`src/rtl/pc_fetch_unit.sv`:
```
// pc_fetch_unit: fetch-stage program counter with prioritised next-PC selection and a direct-mapped BTB
// Next-PC priority: reset > redirect > stall > BTB prediction > pc+4.
// Optional build macro MISALIGN_TRAP_EN: misaligned redirects go to TRAP_VECTOR and pulse misalign.
// Ports:
//   clock, reset                 rising-edge clock, synchronous active-high reset
//   stall                        hold pc (hazard unit)
//   redirect_valid/target        execute-stage redirect
//   btb_wr_en/pc/target/taken    BTB install (taken=1) or tag-matched invalidate (taken=0)
//   pc, pc_valid                 registered fetch address and its qualifier
//   pred_taken                   combinational BTB hit on the current pc
//   misalign                     one-cycle misaligned-redirect flag (0 unless the macro is defined)
module pc_fetch_unit #(
  parameter int              XLEN         = 32,
  parameter logic [XLEN-1:0] RESET_VECTOR = 32'h01000000,
  parameter int              BTB_DEPTH    = 8,
  parameter logic [XLEN-1:0] TRAP_VECTOR  = 32'h01000100
) (
  input  logic            clock,
  input  logic            reset,
  input  logic            stall,
  input  logic            redirect_valid,
  input  logic [XLEN-1:0] redirect_target,
  input  logic            btb_wr_en,
  input  logic [XLEN-1:0] btb_wr_pc,
  input  logic [XLEN-1:0] btb_wr_target,
  input  logic            btb_wr_taken,
  output logic [XLEN-1:0] pc,
  output logic            pc_valid,
  output logic            pred_taken,
  output logic            misalign
);
  localparam int IDX = $clog2(BTB_DEPTH);
  localparam int TW  = XLEN - IDX - 2;
  logic [XLEN-1:0] r_pc;
  logic            r_pc_valid;
  logic            r_btb_valid  [BTB_DEPTH];
  logic [TW-1:0]   r_btb_tag    [BTB_DEPTH];
  logic [XLEN-1:0] r_btb_target [BTB_DEPTH];
  logic [IDX-1:0]  w_rd_idx, w_wr_idx;
  logic [TW-1:0]   w_wr_tag;
  logic            w_hit;
  logic [XLEN-1:0] w_redir_pc, w_next;
  logic            w_unused;
  assign w_rd_idx = r_pc[IDX+1:2];
  assign w_wr_idx = btb_wr_pc[IDX+1:2];
  assign w_wr_tag = btb_wr_pc[XLEN-1:IDX+2];
  assign w_hit    = r_pc_valid & r_btb_valid[w_rd_idx] & (r_btb_tag[w_rd_idx] == r_pc[XLEN-1:IDX+2]);
`ifdef MISALIGN_TRAP_EN
  logic w_mis;
  logic r_misalign;
  assign w_mis      = |redirect_target[1:0];
  assign w_redir_pc = w_mis ? TRAP_VECTOR : {redirect_target[XLEN-1:2], 2'b00};
  assign misalign   = r_misalign;
  assign w_unused   = &{1'b0, btb_wr_pc[1:0]};
  always_ff @(posedge clock)
    r_misalign <= reset ? 1'b0 : redirect_valid & w_mis;
`else
  assign w_redir_pc = {redirect_target[XLEN-1:2], 2'b00};
  assign misalign   = 1'b0;
  assign w_unused   = &{1'b0, btb_wr_pc[1:0], redirect_target[1:0], TRAP_VECTOR};
`endif
  // The pc holds through the post-reset cycle unless a redirect arrives.
  assign w_next = redirect_valid            ? w_redir_pc :
                  (!r_pc_valid || stall)    ? r_pc :
                  w_hit                     ? r_btb_target[w_rd_idx] :
                                              r_pc + XLEN'(4);
  always_ff @(posedge clock) begin
    if (reset) begin
      r_pc       <= RESET_VECTOR;
      r_pc_valid <= 1'b0;
      for (int i = 0; i < BTB_DEPTH; i++) r_btb_valid[i] <= 1'b0;
    end else begin
      r_pc       <= w_next;
      r_pc_valid <= 1'b1;
      if (btb_wr_en) begin
        if (btb_wr_taken) begin
          r_btb_valid[w_wr_idx]  <= 1'b1;
          r_btb_tag[w_wr_idx]    <= w_wr_tag;
          r_btb_target[w_wr_idx] <= btb_wr_target;
        end else if (r_btb_tag[w_wr_idx] == w_wr_tag) begin
          r_btb_valid[w_wr_idx]  <= 1'b0;
        end
      end
    end
  end
  assign pc         = r_pc;
  assign pc_valid   = r_pc_valid;
  assign pred_taken = w_hit;
endmodule

```
`config.mk`:
```
export PLATFORM = asap7
export DESIGN_NAME = pc_fetch_unit
export DESIGN_NICKNAME = d
export VERILOG_FILES = /design/src/rtl/pc_fetch_unit.sv
export SDC_FILE = /design/constraint.sdc
export NUM_CORES = 1
export LEC_CHECK = 0
export ABC_AREA = 1
export BUFFER_PORTS_ARGS = -buffer_cell BUFx2_ASAP7_75t_R
export CAP_MARGIN = 20
export CORE_MARGIN = 1
export CORE_UTILIZATION = 44
export CORNER = BC
export CTS_BUF_LIST = BUFx2_ASAP7_75t_R
export DETAILED_ROUTE_END_ITERATION = 16
export SYNTH_ARGS = -nofsm -noshare
export SYNTH_HDL_FRONTEND = slang
export SYNTH_SLANG_ARGS = --single-unit
```
`constraint.sdc`:
```
# times in ps, capacitances in fF
create_clock -name clock -period 900 [get_ports clock]
set_input_delay 45 -clock clock [delete_from_list [all_inputs] [get_ports clock]]
set_output_delay 45 -clock clock [all_outputs]
set_load 2 [all_outputs]
```
After elaboration in Yosys (flattened, before gate mapping). Memory sizes are Yosys's and may differ from the RTL's. A register that Yosys moved wholly into a read port is not among the register bits. Index checks and enable logic that the tools add are counted.

Bits in registers: 33. Word-level logic and storage cells: 42. Memory bits (read-only): 0. Output and inout port bits: 35. Memories: 3. Memory bits (writable): 480. Input port bits: 102. Bits in latches: 0.

Memory list: r_btb_target (depth 8, width 32, rd ports 1, clocked after Yosys merged registers in 1, wr ports 1, RTL line 38) `logic [XLEN-1:0] r_btb_target [BTB_DEPTH];`; r_btb_tag (depth 8, width 27, rd ports 2, clocked after Yosys merged registers in 1, wr ports 1, RTL line 37) `logic [TW-1:0] r_btb_tag [BTB_DEPTH];`; r_btb_valid (depth 8, width 1, rd ports 1, clocked after Yosys merged registers in 1, wr ports 8, RTL line 36) `logic r_btb_valid [BTB_DEPTH];`.

Multipliers: 0. $add $sub $neg: 1. Order comparisons: 0. Multiplexer cells: 25. Divide/modulo/power cells: 0. Shift-type cells: 0. Eq/ne operators: 3. Reductions and logical operators: 4. Bitwise gates (word level): 3.

Operators by type and width (number): 32-bit 2-to-1 mux (3); 27-bit == test (2); 32-bit by 3-bit adder with 32-bit output, second input constant (1); 3-bit 2-to-1 mux (7); 1-bit 2-to-1 mux (15); 1-bit AND (2); 2-bit != test, second input constant (1); 2-bit OR reduction (1); 1-bit logical NOT (1); 1-bit logical OR (1); 1-bit OR (1); 1-bit OR reduction (1).

Logic depth before layout (Yosys ltp). Gate-level depths: netlist (run 1). An unclocked memory read counts as a cell.

Depth after elaboration: 10. Depth in mapped cells: 18. Depth with buffers taken out: 15.

Least setup slack after synthesis (run 1). Ideal clock, no wire load.

Path type: reg-to-output. Start point: register (tool-made name). End point: output pred_taken. Slack: 600.0 ps. Data arrival time: 255.0 ps. Stages on the path, launching flop included: 15. Required time: 855.0 ps. Path buffers: 4. Path through: DFFHQNx1 BUFx6f INVx2 BUFx4f BUFx6f AOI21x1 AOI21x1 NAND2x1 AOI21x1 NOR2x1 NAND2x1 NOR2x1 NAND3x2 NOR2x2 BUFx6f.

RTL lines: end: declaration (RTL line 29) `output logic pred_taken,`.

==> results of run 1 <==
final timing paths:
check / from / to / depth (start not counted)
worst max-delay path: register / pred_taken / 12
worst max register to register: register / pc[6] / 16
worst min register to register: r_btb_target[3][17] / r_btb_target[3][17] / 2
worst min-delay path: btb_wr_pc[25] / r_btb_tag[2][20] / 4
power by group through the flow:
stage | clock network [mW] | logic [mW] | registers (mW)
floorplan | 0 | 0.712 | 1.25
global placement | 0 | 0.793 | 1.27
detailed placement | 0 | 0.795 | 1.27
CTS | 0.563 | 0.832 | 1.23
global route | 0.598 | 0.876 | 1.24
finish | 0.560 | 0.841 | 1.23
tightest hold or removal path, cell delays in order:
cell,delay (ps)
BUFx2,12
INVx1,28
NOR2x1,15
AO21x1,15
logic make-up (layout without fill, tap and decap cells):
family | count (synthesis) | count (layout) | share of synthesized area
compound gates | 1412 | 1412 | 0.312
xor+xnor | 21 | 21 | 0.00725
buf+inv | 651 | 1003 | 0.0886
flops | 516 | 516 | 0.324
other cells | 1 | 1 | 0.0000942
simple gates | 1378 | 1378 | 0.268
stage by stage:
stage	utilization	cell area, sq um	total power [mW]	hold slack, ps	worst slack [ps]
after global placement	0.441	464	2.06	43.9	364
after global routing	0.472	496	2.72	0.0360	221
after detailed placement	0.441	464	2.06	44.1	361
after floorplan	-	464	1.96	43.3	600
after CTS	0.470	495	2.63	0.720	251
final	0.472	496	2.63	10.9	248
flip-flops by register name, summed over array words and instances, names as in the netlist, named ones only:
signal and cells:
pc 32, r_btb_target 256, r_btb_valid 8, r_btb_tag 216, pc_valid 1
area by class of cell:
cell class / count / area [sq um]
multi-input combinational: 2811 / 273
timing repair buffer: 467 / 35.6
fill: 5990 / 555
clock buffer: 141 / 10.3
clock inverter: 22 / 1.43
inverter: 373 / 16.5
tie: 1 / 0.0437
sequential: 516 / 151
tap: 301 / 8.78
repair_timing:
action / in CTS / in global routing
hold buffers: 263 / 25
setup buffers: 0 / 0
hold endpoints to repair: 328 / 90
per-layer routing:
metal | track usage | vias to the layer above | part of all wire
M7 | 0 | - | 0
M6 | 0 | 0 | 0
M5 | 0.0235 | 0 | 0.022
M4 | 0.0257 | 245 | 0.092
M3 | 0.249 | 1714 | 0.47
M2 | 0.311 | 19700 | 0.41
M1 | - | 13500 | -
cell usage after synthesis, types with 26 or more instances:
master / count / area share
NAND2x1: 733 / 0.14
AO21x1: 598 / 0.11
DFFHQNx1: 516 / 0.32
NOR2x1: 478 / 0.090
INVx1: 370 / 0.035
AOI21x1: 278 / 0.070
OA21x2: 255 / 0.056
OAI21x1: 230 / 0.058
BUFx2: 200 / 0.031
AND2x2: 63 / 0.012
AOI22x1: 37 / 0.012
NAND3x1: 31 / 0.011
AND3x1: 26 / 0.0049
==> run_results.csv, run 1 <==
group,metric,value,unit
status,outcome,"complete, no violations",
placement,port_buffers,131,
critical_path,cp_max_fo,67,
sta,fin_tns_setup,0,ps
clock_tree,cts_buffers,95,
clock_tree,h-tree-depth,3,
routing,routed_via_density,7.58,
power,clockPowerShare,0.213,
logic_synthesis,netlist_area,464,sq um
logic_synthesis,syn_area_per_cell,0.117,sq um
logic_synthesis,yosysWarnings,1,
job,drv_cap,0,
placement,place_hpwl,8120,um
critical_path,path_cells,"INVx5 > BUFx3 > OAI21x1 > NOR2x1 > OAI21x1 > AOI21x1 > NOR2x1 > NAND2x1 > NOR2x1 > NAND3x2 > NOR2x2 > BUFx2",
sta,rsz0062_at_grt,"false",
logic_synthesis,syn_inst,3979,
critical_path,r2r_setup_slack,338,ps
floorplan,die_x,34.5,um
power,p_switching,0.903,mW
sta,finalCritPeriodShare,0.724,
critical_path,cp_slowest_stage_delay,110,ps
finish,n_antenna_cell,0,
routing,routedWlPerCell,2.72,um
power,p_leak,299,nW
floorplan,num_io_pins,137,
power,p_int,1.73,mW
critical_path,cp_common_cell,"NOR2x1",
global_routing,grt_max_degree,89,
routing,wl_m3,5970,um
sta,fmax,1.53,GHz
sta,max-slew-margin-rel,0.122,
clock_tree,clockRootBuffer,"BUFx2",
finish,layout_commonest_cell,"NAND2x1",
logic_synthesis,post_synth_num_cell_types,39,
floorplan,start_util,0.442,
critical_path,worstSetupPathType,"reg2out",
finish,final_cell_mix,"725 x NAND2x1, 598 x AO21x1, 560 x BUFx2",
power,max-vdd-ir-drop,1.83,mV
critical_path,end_kind,"output port",
critical_path,critPathTopFamily,"buffers and inverters",
routing,final_antenna_net_count,0,
global_routing,grt_overflow_total,0,
floorplan,die_area,0.00119,sq mm
routing,dr_wl_m4,1150,um
floorplan,coreArea,0.00105,sq mm
floorplan,rows,120,
critical_path,critPathSlowestCell,"DFFHQNx3",
routing,vias,35100,
power,netSwitchingFraction,0.343,
clock_tree,clk_pin_slew,20,ps
critical_path,cp.arrival,607,ps
finish,instances_no_fill,4632,
routing,remaining_drc_errors,0,
critical_path,crit_required,855,ps
sta,finalCriticalPeriod,652,ps
sta,fin_skew,9.44,ps
finish,area_growth,6.87,%
placement,place_congestion,0.593,
power,p_seq_frac,0.468,
critical_path,path_buf_inv,3,
hold_path,worstHoldPathType,"in2reg",
power,combPwrFrac,0.319,
logic_synthesis,async_flop_share,0,
global_routing,grt_pass1_wl,18300,um
logic_synthesis,syn-num-nets,4081,
global_routing,grt_pass1_vias,30300,
routing,firstDrtPassIters,5,
critical_path,critPathLaunchType,"register",
clock_tree,cts.sinks,516,
clock_tree,post_cts_resized,0,
sta,setup_violations,0,
clock_tree,clk_path_buf_depth,3,
global_routing,track_usage,0.125,
floorplan,die_h,34.5,um
finish,fin_nets,4367,
placement,dp_cells,4181,
routing,drt_iter0_markers,608,
routing,m2Wirelength,5190,um
finish,drive_gt1_frac,0.230,
logic_synthesis,synth_top_flop_cell,"DFFHQNx1",
power,powerDensity,5310,mW/mm^2
sta,hold_viol,0,
clock_tree,clk-insertion-delay-late,95,ps
clock_tree,cts_tree,"built",
routing,wl,12600,um
sta,worst_slew_pin_slew,281,ps
logic_synthesis,yosysSeqAreaShare,0.324,
logic_synthesis,synth_seq_cells,516,
sta,final_max_slew_viol_count,0,
Power figures use the tool's default switching activity.
==> run 2, diff against run 1 <==
==> constraint.sdc (replaced) <==
# times in ps, capacitances in fF
create_clock -name clock -period 665 [get_ports clock]
set_input_delay 33.25 -clock clock [delete_from_list [all_inputs] [get_ports clock]]
set_output_delay 33.25 -clock clock [all_outputs]
set_load 2 [all_outputs]
==> run 2 against run 1 <==
Net effect:
- hold slack got worse by 2.1 ps
- final area increased by 2.1%
- critical path type unchanged
- clock-buffer cell count increased by 9
- worst setup slack got worse by 210 ps
- critical endpoint unchanged
==> run_results.csv, run 2 (synthesis results as in run 1) <==
group,metric,value,unit
sta,finalCriticalPeriod,625,ps
floorplan,coreArea,0.00105,sq mm
sta,fin_hold_ws,8.79,ps
hold_path,min_from,"btb_wr_pc[15]",
finish,area_growth,9.14,%
finish,final_cell_mix,"725 x NAND2x1, 647 x BUFx2, 598 x AO21x1",
floorplan,die_area,0.00119,sq mm
routing,wl,12800,um
finish,fillCellCount,5962,
global_routing,track_usage,0.127,
finish,n_antenna_cell,0,
critical_path,r2r_setup_slack,120,ps
hold_path,worstHoldPathType,"in2reg",
hold_path,hold_depth,5,
critical_path,crit_required,632,ps
critical_path,worstSetupPathType,"reg2out",
sta,max-slew-margin-rel,0.264,
routing,drt_iter0_markers,522,
placement,pre_cts_slack,159,ps
critical_path,end_kind,"output port",
power,p_leak,310,nW
job,drv_cap,0,
critical_path,rr_worst_depth,17,
clock_tree,clk-insertion-delay-late,96,ps
routing,vias,36000,
clock_tree,cts_buffers,96,
sta,layout_setup_ws,39.9,ps
sta,worst_slew_pin_slew,236,ps
power,max-vdd-ir-drop,2.33,mV
routing,routedWlPerCell,2.68,um
critical_path,cp.arrival,592,ps
global_routing,grt_pass1_vias,31500,
floorplan,die_h,34.5,um
clock_tree,h-tree-depth,3,
clock_tree,cts_setup_buffers,0,
clock_tree,clk_pin_slew,20,ps
sta,fmax,1.60,GHz
hold_path,hold_end,"r_btb_tag[1][10]",
sta,setup_violations,0,
finish,layout_commonest_cell,"NAND2x1",
placement,place_hpwl,8540,um
finish,fin_nets,4487,
sta,finalCritPeriodShare,0.940,
power,powerDensity,7070,mW/mm^2
placement,dp_cells,4222,
global_routing,grt_max_degree,85,
finish,largest-register,"r_btb_target",
sta,fin_skew,9.62,ps
clock_tree,cts_tree,"built",
floorplan,num_io_pins,137,
finish,largest_register_ffs,256,
placement,port_buffers,131,
clock_tree,clk_path_buf_depth,3,
clock_tree,clockRootBuffer,"BUFx2",
finish,drive_gt1_frac,0.251,
routing,routed_via_density,7.58,
floorplan,start_util,0.442,
sta,final_max_slew_viol_count,0,
critical_path,cp_max_fo,43,
finish,instances_no_fill,4752,
routing,remaining_drc_errors,0,
status,outcome,"complete, no violations",
sta,hold_viol,0,
global_routing,grt_pass1_wl,18600,um
critical_path,critPathLaunchType,"register",
sta,rsz0062_at_grt,"false",
routing,firstDrtPassIters,4,
global_routing,grt_overflow_total,0,
placement,place_congestion,0.591,
sta,fin_tns_setup,0,ps
floorplan,die_x,34.5,um
clock_tree,cts.sinks,516,
routing,final_antenna_net_count,0,
floorplan,rows,120,
==> run 2: report_power, final <==
| part | switching, mW | internal (mW) |
|---|---|---|
| Combinational | 0.603 | 0.544 |
| Sequential | 0.155 | 1.51 |
| Clock | 0.465 | 0.302 |
| Total | 1.22 | 2.36 |
==> run 2: metrics by stage <==
stage | util | power (mW) | cell area, sq um
2_1_floorplan | - | 2.66 | 464
3_3_place_gp | 0.445 | 2.79 | 468
3_5_place_dp | 0.445 | 2.79 | 468
4_1_cts | 0.481 | 3.58 | 506
5_1_grt | 0.482 | 3.70 | 507
6_report | 0.482 | 3.58 | 507
==> run 2: worst max-delay path: stages, from the launching register on <==
cell and delay, ps:
DFFHQNx3 87, INVx5 56, BUFx6f 35, NAND2x1 11, NAND2x1 18, INVx1 14, NOR2x1 12, OAI21x1 9
NAND2x1 14, NOR2x1 10, NAND2x1 13, NOR2x1 15, NAND2x2 22, NOR2x2 53, BUFx2 36
==> run 2: area by class of cell <==
class	instances	area (sq um)	share of cell area
Tie cell	1	0.0437	0.0000863
Timing Repair Buffer	586	45.9	0.0905
Tap cell	301	8.78	0.0173
Clock inverter	14	1.01	0.00198
Sequential cell	516	151	0.297
Clock buffer	150	10.9	0.0216
Multi-Input combinational cell	2811	273	0.539
Inverter	373	16.5	0.0325
==> run 2: what timing repair did <==
item / CTS / global route
endpoints found under the hold margin: 505 / 77
hold buffers: 348 / 18
gates resized for setup: 0 / 0
==> run 2: how the worst max path moves through the flow <==
stage | endpoint | slack, ps | cells after the start
after global placement | pc[1] | 156 | 16
after global routing | pred_taken | 13 | 14
after CTS | pred_taken | 58 | 14
after detailed placement | pc[1] | 159 | 16
final | pred_taken | 40 | 14
after floorplan | pc[12] | 368 | 17
==> run 2: layer usage <==
metal / track usage / wire (um) / up-vias
M6: 0 / 6 / 0
M3: 0.253 / 6070 / 1999
M7: 0 / 0 / -
M4: 0.0269 / 1240 / 259
M1: - / - / 13700
M5: 0.0241 / 328 / 6
M2: 0.313 / 5110 / 20000
==> run 3, diff against run 2 <==
--- a/config.mk
+++ b/config.mk
@@ -6,13 +6,13 @@
 export NUM_CORES = 1
 export LEC_CHECK = 0
 export ABC_AREA = 1
-export BUFFER_PORTS_ARGS = -buffer_cell BUFx2_ASAP7_75t_R
 export CAP_MARGIN = 20
 export CORE_MARGIN = 1
 export CORE_UTILIZATION = 44
 export CORNER = BC
 export CTS_BUF_LIST = BUFx2_ASAP7_75t_R
 export DETAILED_ROUTE_END_ITERATION = 16
+export DONT_BUFFER_PORTS = 1
 export SYNTH_ARGS = -nofsm -noshare
 export SYNTH_HDL_FRONTEND = slang
 export SYNTH_SLANG_ARGS = --single-unit
==> run 3 against run 2 <==
Net effect:
- register-to-register slack gained 17 ps
- cell count rose by 0.34%
- final area grew 0.12%
- first-iteration DRC count up 13%
- utilization up 0.060 points
- routed wire length barely moved
- non-clock buffer count grew 17
==> run_results.csv, run 3 (synthesis results as in run 1) <==
group,metric,value,unit
routing,final_antenna_net_count,0,
sta,worst_slew_pin_slew,235,ps
sta,fmax,1.78,GHz
global_routing,grt_pass1_wl,18600,um
power,netSwitchingFraction,0.340,
critical_path,critPathLaunchType,"register",
finish,layout_commonest_cell,"NAND2x1",
power,p_seq_frac,0.464,
routing,drt_iter0_markers,591,
critical_path,worstSetupPathType,"reg2out",
finish,fin_nets,4502,
hold_path,hold_end,"pc[13]",
routing,wl,12800,um
power,p_int,2.38,mW
power,clockPowerShare,0.213,
sta,fin_tns_setup,0,ps
critical_path,cp.arrival,527,ps
power,combPwrFrac,0.323,
global_routing,track_usage,0.127,
routing,m2Wirelength,4910,um
floorplan,die_area,0.00119,sq mm
critical_path,end_kind,"output port",
clock_tree,clk_pin_slew,20,ps
critical_path,cp_max_fo,107,
critical_path,rr_worst_depth,18,
clock_tree,cts_buffers,94,
power,p_switching,1.22,mW
sta,finalCriticalPeriod,560,ps
routing,firstDrtPassIters,4,
sta,hold_viol,0,
critical_path,cp_slowest_stage_delay,90,ps
sta,fin_skew,12.3,ps
finish,largest_register_ffs,256,
clock_tree,clk_path_buf_depth,3,
routing,wl_m3,6220,um
routing,routed_via_density,7.50,
sta,final_max_slew_viol_count,0,
finish,area_growth,9.28,%
status,outcome,"complete, no violations",
clock_tree,post_cts_resized,0,
routing,dr_wl_m4,1370,um
floorplan,rows,120,
clock_tree,cts.sinks,516,
power,max-vdd-ir-drop,2.21,mV
floorplan,die_h,34.5,um
finish,fillCellCount,5954,
global_routing,grt_pass1_vias,31600,
routing,remaining_drc_errors,0,
placement,port_buffers,0,
hold_path,min_from,"redirect_target[13]",
clock_tree,clockRootBuffer,"BUFx2",
placement,place_congestion,0.590,
power,powerDensity,7090,mW/mm^2
finish,drive_gt1_frac,0.254,
critical_path,cp_common_cell,"NOR2x1",
hold_path,worstHoldPathType,"in2reg",
critical_path,r2r_setup_slack,137,ps
sta,finalCritPeriodShare,0.843,
clock_tree,clk-insertion-delay-late,96,ps
hold_path,hold_depth,8,
sta,rsz0062_at_grt,"false",
global_routing,grt_overflow_total,0,
clock_tree,h-tree-depth,3,
critical_path,worstReg2RegEnd,"pc[0]",
finish,multi_input_area,273,sq um
power,p_leak,309,nW
finish,final_cell_mix,"725 x NAND2x1, 698 x BUFx2, 598 x AO21x1",
power,power,3.60,mW
routing,vias,35800,
floorplan,die_x,34.5,um
placement,place_hpwl,8140,um
finish,largest-register,"r_btb_target",
critical_path,critPathSlowestCell,"INVx5",
critical_path,path_cells,"INVx5 > OAI21x1 > NOR2x1 > NOR2x1 > NOR2x1 > NAND2x1 > NAND2x1 > NOR2x1 > NAND2x1 > NOR2x1 > NAND2x2 > NOR2x2",
floorplan,num_io_pins,137,
critical_path,crit_required,632,ps
global_routing,grt_max_degree,108,
sta,max-slew-margin-rel,0.266,
floorplan,start_util,0.442,
clock_tree,cts_tree,"built",
finish,n_antenna_cell,0,
floorplan,coreArea,0.00105,sq mm
finish,seq_area,151,sq um
routing,routedWlPerCell,2.68,um
job,drv_cap,0,
sta,setup_violations,0,
[run 3: cell types whose count changed in the layout (fill, tap and decap cells not counted), moves of 2 or more]
cell    delta
BUFx2     +51
BUFx3     -31
BUFx6f     -4
INVx2      +2
INVx4      -3
[run 3: worst max path at each step]
stage / from / end / slack (ps) / cells past startpoint
final: register / pred_taken / 105 / 12
after global routing: register / pred_taken / 75 / 12
after CTS: register / pred_taken / 105 / 12
after detailed placement: register / pc[0] / 167 / 15
after global placement: register / pc[0] / 167 / 15
after floorplan: register / pc[12] / 368 / 17
[run 3: per-layer routing]
metal / GRT usage / share of wire
M5: 0.0215 / 0.021
M7: 0 / 0
M2: 0.296 / 0.38
M4: 0.0367 / 0.11
M6: 0 / 0
M3: 0.262 / 0.49
[run 3: area by class of cell]
| class | instances | area share |
|---|---|---|
| well taps | 301 | 0.0173 |
| tie cells | 1 | 0.0000862 |
| multi-input cells | 2811 | 0.538 |
| flip-flops and latches | 516 | 0.297 |
| repair buffers | 603 | 0.0914 |
| clock inverters | 14 | 0.00238 |
| inverters | 373 | 0.0325 |
| clock buffers | 149 | 0.0214 |
[run 3: power by group through the flow]
stage / logic (mW) / registers, mW / clock network (mW)
6_report: 1.16 / 1.67 / 0.768
4_1_cts: 1.15 / 1.67 / 0.770
3_5_place_dp: 1.04 / 1.71 / 0
2_1_floorplan: 0.963 / 1.69 / 0
5_1_grt: 1.21 / 1.68 / 0.817
3_3_place_gp: 1.03 / 1.71 / 0
[run 3: repair_timing]
action	CTS	global route
setup buffers	0	0
endpoints found under the hold margin	516	28
hold buffers	539	10
[run 3: critical path: cells and delay by family, from the launching register on]
family | cells | cell delay [ps]
buf+inv | 1 | 90
compound gates | 1 | 24
simple gates | 10 | 187
flops | 1 | 88
[run 3: through the flow]
step / std cells / hold slack (ps) / setup slack (ps) / cell area [sq um] / utilization
2_1_floorplan: 3979 / 37.3 / 368 / 464 / -
3_3_place_gp: 4054 / 34.0 / 167 / 455 / 0.433
3_5_place_dp: 4056 / 34.4 / 167 / 455 / 0.433
4_1_cts: 4758 / 0.0787 / 105 / 507 / 0.482
5_1_grt: 4768 / 0.0304 / 75.0 / 508 / 0.483
6_report: 4768 / 11.5 / 105 / 508 / 0.483
